### src/rtl/data_memory_unit.sv
// data_memory_unit: byte-lane RAM with LED, switch and timer registers mapped into the top 16 bytes.
// Define DMEM_TIMER_EN to build the timer; otherwise the TIMER word reads 0 and timer_irq is 0.
module data_memory_unit #(
    parameter int         RAM_WORDS   = 60,
    parameter logic [7:0] MMIO_BASE   = 8'hF0,
    parameter int         SYNC_STAGES = 2
) (
    input  logic        clk,
    input  logic        reset,
    input  logic [7:0]  access_address,
    input  logic [7:0]  data_write,
    input  logic [3:0]  byte_enable,
    input  logic        write_enable,
    output logic [31:0] data_read,
    input  logic [7:0]  switch_in,
    output logic [7:0]  led_out,
    output logic        timer_irq
);
    localparam logic [6:0] RAM_LIMIT = 7'(RAM_WORDS);
    logic [5:0]  idx;
    logic [1:0]  off;
    logic        mmio, ram_hit, mmio_wr;
    logic [31:0] mem [RAM_WORDS];
    logic [SYNC_STAGES-1:0][7:0] sync;
    logic [31:0] timer_word, rd_word;
    logic        unused_addr_bits;
    assign idx              = access_address[7:2];
    assign off              = access_address[3:2];
    assign mmio             = access_address[7:4] == MMIO_BASE[7:4];
    assign ram_hit          = !mmio && ({1'b0, idx} < RAM_LIMIT);
    assign mmio_wr          = write_enable && mmio;
    assign unused_addr_bits = &{1'b0, access_address[1:0]};
    always_ff @(posedge clk) begin
        if (write_enable && ram_hit)
            for (int k = 0; k < 4; k++)
                if (byte_enable[k]) mem[idx][8*k +: 8] <= data_write;
    end
    always_ff @(posedge clk or negedge reset) begin
        if (!reset) begin
            sync <= '0;
        end else begin
            sync[0] <= switch_in;
            for (int i = 1; i < SYNC_STAGES; i++) sync[i] <= sync[i-1];
        end
    end
`ifdef DMEM_TIMER_EN
    logic [7:0] count, compare;
    logic [2:0] ctrl;
    logic       match, timer_wr, hit;
    assign timer_wr   = mmio_wr && off == 2'd2;
    assign hit        = ctrl[0] && count == compare;
    assign timer_word = {7'b0, match, 5'b0, ctrl, compare, count};
    assign timer_irq  = match & ctrl[2];
    always_ff @(posedge clk or negedge reset) begin
        if (!reset) begin
            count   <= '0;
            compare <= '0;
            ctrl    <= '0;
            match   <= 1'b0;
        end else begin
            if (ctrl[0]) count <= (hit && ctrl[1]) ? 8'd0 : count + 8'd1;
            if (timer_wr && byte_enable[1]) compare <= data_write;
            if (timer_wr && byte_enable[2]) ctrl <= data_write[2:0];
            // a hardware match in the same cycle as a W1C keeps the flag set
            match <= hit | (match & ~(timer_wr & byte_enable[3] & data_write[0]));
        end
    end
`else
    assign timer_word = '0;
    assign timer_irq  = 1'b0;
`endif
    assign rd_word = mmio ? (off == 2'd0 ? {24'b0, led_out} :
                             off == 2'd1 ? {24'b0, sync[SYNC_STAGES-1]} :
                             off == 2'd2 ? timer_word : 32'b0)
                          : (ram_hit ? mem[idx] : 32'b0);
    always_ff @(posedge clk or negedge reset) begin
        if (!reset) begin
            data_read <= '0;
            led_out   <= '0;
        end else begin
            data_read <= rd_word;
            if (mmio_wr && off == 2'd0 && byte_enable[0]) led_out <= data_write;
        end
    end
endmodule

### config.mk
export PLATFORM = asap7
export DESIGN_NAME = data_memory_unit
export DESIGN_NICKNAME = d
export VERILOG_FILES = /design/src/rtl/data_memory_unit.sv
export SDC_FILE = /design/constraint.sdc
export NUM_CORES = 2
export LEC_CHECK = 0
export BUFFER_PORTS_ARGS = -buffer_cell BUFx2_ASAP7_75t_R
export CAP_MARGIN = 20
export CELL_PAD_IN_SITES_DETAIL_PLACEMENT = 1
export CELL_PAD_IN_SITES_GLOBAL_PLACEMENT = 2
export CORE_ASPECT_RATIO = 0.6
export CORE_MARGIN = 2
export CORE_UTILIZATION = 39
export CORNER = WC
export CTS_BUF_LIST = BUFx16f_ASAP7_75t_R
export DETAILED_ROUTE_END_ITERATION = 16
export PLACE_DENSITY = 0.89
export RECOVER_POWER = 25
export SYNTH_ARGS = -nofsm -noshare
export SYNTH_HDL_FRONTEND = slang
export SYNTH_SLANG_ARGS = --single-unit
export TNS_END_PERCENT = 100
### constraint.sdc
# times in ps, capacitances in fF
create_clock -name clk -period 355 [get_ports clk]
set_input_delay 0 -clock clk [delete_from_list [all_inputs] [get_ports clk]]
set_output_delay 0 -clock clk [all_outputs]
set_load 10 [all_outputs]
==> PnR_summary.wiki <==
{| class="wikitable"
! Metric !! Value
|-
| Number of instances in the synthesized netlist || 10200
|-
| DPL Wire Length || 27200 um
|-
| Critical Path Max Stage Delay || roughly 81 ps
|-
| Hold WS || a little under 20 ps
|-
| Failing checks || setup timing
|-
| Outcome || finished with violations
|-
| Clock buffers created by TritonCTS || 96
|-
| Number of remaining DRC errors || 0
|-
| Worst IR Drop VDD || 5100 uV
|-
| TritonCTS sink count || about 2000
|-
| Post-layout min period || around 440 ps
|-
| Max H-tree Level || 3
|-
| Vias in the first global route || 87700
|-
| Post-detailed-routing wire length || approximately 39000 um
|-
| Slew of the pin with the lowest slew margin || 237 ps
|-
| Overall global routing resource usage || 0.115
|-
| Period utilisation layout || 1.24
|-
| Fmax || approximately 2300 MHz
|-
| Initial core utilization || 0.394
|-
| Fraction of layout cells with a size suffix above 1 || 0.296
|-
| Library cell used as clock root buffer || BUFx16f_ASAP7_75t_R
|-
| Worst Hold Launch || data_write[4]
|-
| Register area || 581 sq um
|-
| Total die area || slightly below 0.004 sq mm
|-
| TritonCTS clock tree || done
|-
| Maximum fanout along the worst path || 2
|-
| Setup Viol. Count Final || around 1700
|-
| Top FF cell, synth || DFFHQNx1_ASAP7_75t_R
|-
| Ys async rst share || 0.0283
|-
| Required time at the worst-slack endpoint || 458 ps
|-
| Start-to-end type of the worst setup path || reg2reg
|-
| Global-route wire length before repair || between 50000 and 60000 um
|-
| Kind of cell adding the most delay to the critical path || compound AO/OA/AOI/OAI gates
|-
| Final Max Tran Viols || 0
|-
| Quantity of I/O buffers inserted on ports || between 60 and 70
|-
| Power density relative to cell area || about 9000 mW/mm^2
|-
| WP buf/inv || 0
|-
| Cell count of the worst hold path || 4
|-
| Clock skew after layout || between 20 and 25 ps
|-
| FP Rows || approximately 170
|-
| Wire length per cell || 3.40 um
|-
| Die H || just under 50 um
|-
| Width of the die || slightly below 80 um
|-
| Core Region || ~0.0034 sq mm
|-
| Max_slew headroom || 0.259
|-
| Detailed Routing Iterations Pass 1 || 6
|-
| Chain of cells forming the critical path || AND2x2 > AO21x1 > AO222x2 > AOI211x1 > OR3x1 > AO222x2
|-
| Reg2Reg Depth || 6
|-
| Worst hold-check path type || in2reg
|-
| Final worst setup slack || -85.7 ps
|-
| Via count normalized by instance count || around 8.5
|-
| Number of violations of the max-capacitance limit || 0
|-
| Number of violations reported at the end of detailed-routing iteration 0 || roughly 2400
|-
| Number of routed nets with antenna violations || 0
|-
| Post-synthesis register bit count || slightly below 2000
|-
| ANT cells || 0
|-
| Synth unique cells || between 40 and 50
|-
| Hold Crit Endpoint || mem[6][4]
|-
| Most frequent CP cell || AO222x2_ASAP7_75t_R
|-
| Number of nets in the final layout || around 11000
|-
| Utilization of the core after routing || 0.429
|-
| Via count || 98300
|-
| Cell area after layout || between 0.001 and 0.0015 sq mm
|-
| Reg-to-reg setup timing slack || -86 ps
|-
| Area growth from synthesis to layout || 8.97%
|-
| Multi-input combinational cell area || 639 sq um
|-
| Global placement routability congestion || 0.591
|-
| Fillers || approximately 20000
|-
| Warnings, synthesis || 1
|-
| Clock transition at the registers of the reported paths || 28 ps
|-
| Count of boundary I/O pins || slightly above 70
|-
| Portion of the post-synthesis area used by sequential elements || 0.437
|-
| Buffer depth of the longest clock path || 3
|-
| Data arrival at the endpoint of the critical path || approximately 540 ps
|-
| Critical Path Slowest Stage Cell || DFFHQNx1_ASAP7_75t_R
|-
| Source-to-sink clock delay at the later pin of the worst-skew pair || between 100 and 150 ps
|-
| Unrepaired setup endpoints after global routing || yes
|-
| Placed cell area || 0.00140 sq mm
|-
| Worst Setup End Kind || flip-flop
|-
| LEAKAGE || just under 20000 nW
|-
| Mapped Area || around 0.0013 sq mm
|-
| Synthesized area per cell || between 0.1 and 0.15 sq um
|-
| Category of the worst setup path launch point || flip-flop
|-
| Final Hold Vio Count || 0
|-
| GRT overflow || 0
|-
| Largest net degree at the start of global routing || 54
|-
| R2R Path Start || mem[39][25]
|-
| Reg-to-Reg End || data_read[25]
|}
[per-stage QoR]
stage | setup TNS [ps] | std cells | worst slack [ps] | power [mW]
CTS | -1578 | 11500 | -80.7 | 13.0
floorplan | -4458 | 10200 | -18.9 | 8.92
finish | -29403 | 11500 | -85.7 | 13.0
global route | -13001 | 11500 | -88.6 | 13.3
detailed placement | -175955 | 11200 | -176 | 9.56
global placement | -169773 | 11200 | -172 | 9.50
[cells in the mapped netlist, types with 18 or more instances]
library cell	number	share of area
BUFx3_ASAP7_75t_R	318	0.021
NOR2x1_ASAP7_75t_R	1768	0.12
AO222x2_ASAP7_75t_R	84	0.011
OA211x2_ASAP7_75t_R	269	0.024
AO22x1_ASAP7_75t_R	49	0.0048
BUFx6f_ASAP7_75t_R	136	0.015
INVx1_ASAP7_75t_R	251	0.0083
OR2x2_ASAP7_75t_R	30	0.0020
BUFx2_ASAP7_75t_R	650	0.036
OA21x2_ASAP7_75t_R	161	0.012
DFFHQNx1_ASAP7_75t_R	1920	0.42
AO21x1_ASAP7_75t_R	2589	0.17
AOI211x1_ASAP7_75t_R	38	0.0050
AND2x2_ASAP7_75t_R	784	0.052
OR3x1_ASAP7_75t_R	113	0.0074
AND4x1_ASAP7_75t_R	107	0.0082
OR4x1_ASAP7_75t_R	25	0.0019
NAND2x1_ASAP7_75t_R	347	0.023
AO221x1_ASAP7_75t_R	25	0.0027
OAI21x1_ASAP7_75t_R	85	0.0075
AND3x1_ASAP7_75t_R	167	0.011
DFFASRHQNx1_ASAP7_75t_R	56	0.016
AOI22x1_ASAP7_75t_R	94	0.010
AO32x1_ASAP7_75t_R	18	0.0016
[worst max path at each step]
stage | from | end | slack (ps) | cells after the start
after floorplan | access_address[6] | mem[12][16] | -19 | 11
after detailed placement | access_address[2] | data_read[24] | -176 | 9
after CTS | mem[45][1] | data_read[1] | -81 | 7
after global routing | mem[39][25] | data_read[25] | -89 | 6
after global placement | access_address[2] | data_read[24] | -172 | 9
final | mem[39][25] | data_read[25] | -86 | 6
[registers in the layout (all words and copies together), names as in the netlist]
signal and cells:
led_out 8, data_read 32, sync 16, mem 1920
[layer usage]
| layer | track usage | share of wire | wire, um |
|---|---|---|---|
| M4 | 0.0464 | 0.16 | 6270 |
| M6 | 0 | 0.00079 | 31 |
| M5 | 0.0112 | 0.015 | 595 |
| M7 | 0 | 0 | 0 |
| M2 | 0.296 | 0.39 | 15400 |
| M3 | 0.211 | 0.43 | 17000 |
[cells by family after synthesis]
family / synth area share
buffers and inverters: 0.0839
flip-flops: 0.437
other: 0.0000658
AO/OA/AOI/OAI: 0.257
AND/OR/NAND/NOR: 0.222
[area by class of cell]
class | count | area share
multi-input combinational | 6822 | 0.441
clock inverter | 68 | 0.00346
tap | 584 | 0.0118
tie | 57 | 0.00172
inverter | 252 | 0.00780
sequential | 1976 | 0.401
timing repair buffer | 1665 | 0.110
clock buffer | 109 | 0.0241
[cells in the final DEF (no fill, tap or decap), drive strengths merged, types with 84 or more instances in the layout]
| cell type | n |
|---|---|
| AO21 | 2589 |
| DFFHQN | 1920 |
| BUF | 1774 |
| NOR2 | 1769 |
| AND2 | 786 |
| NAND2 | 348 |
| INV | 318 |
| OA211 | 269 |
| AND3 | 168 |
| OA21 | 161 |
| OR3 | 113 |
| AND4 | 107 |
| AOI22 | 94 |
| OAI21 | 85 |
| AO222 | 84 |
[power breakdown]
part	total, mW	switching, mW	internal, mW
Clock	3.55	1.85	1.70
Combinational	2.76	1.21	1.55
Sequential	6.72	0.447	6.27
Total	13.0	3.50	9.51
[timing repair]
item | in CTS | in global routing
endpoints found under the setup margin | 61 | 56
pin swaps | 92 | 61
hold buffers | 98 | 0
hold endpoints to repair | 829 | 0
setup buffers | 23 | 34
[worst reg2reg max path, delay by kind of cell (launching register included)]
| kind | cells | stage delay (ps) |
|---|---|---|
| AO/OA/AOI/OAI | 4 | 221 |
| AND/OR/NAND/NOR | 2 | 98 |
| flip-flops | 1 | 81 |
Power figures use the tool's default switching activity.
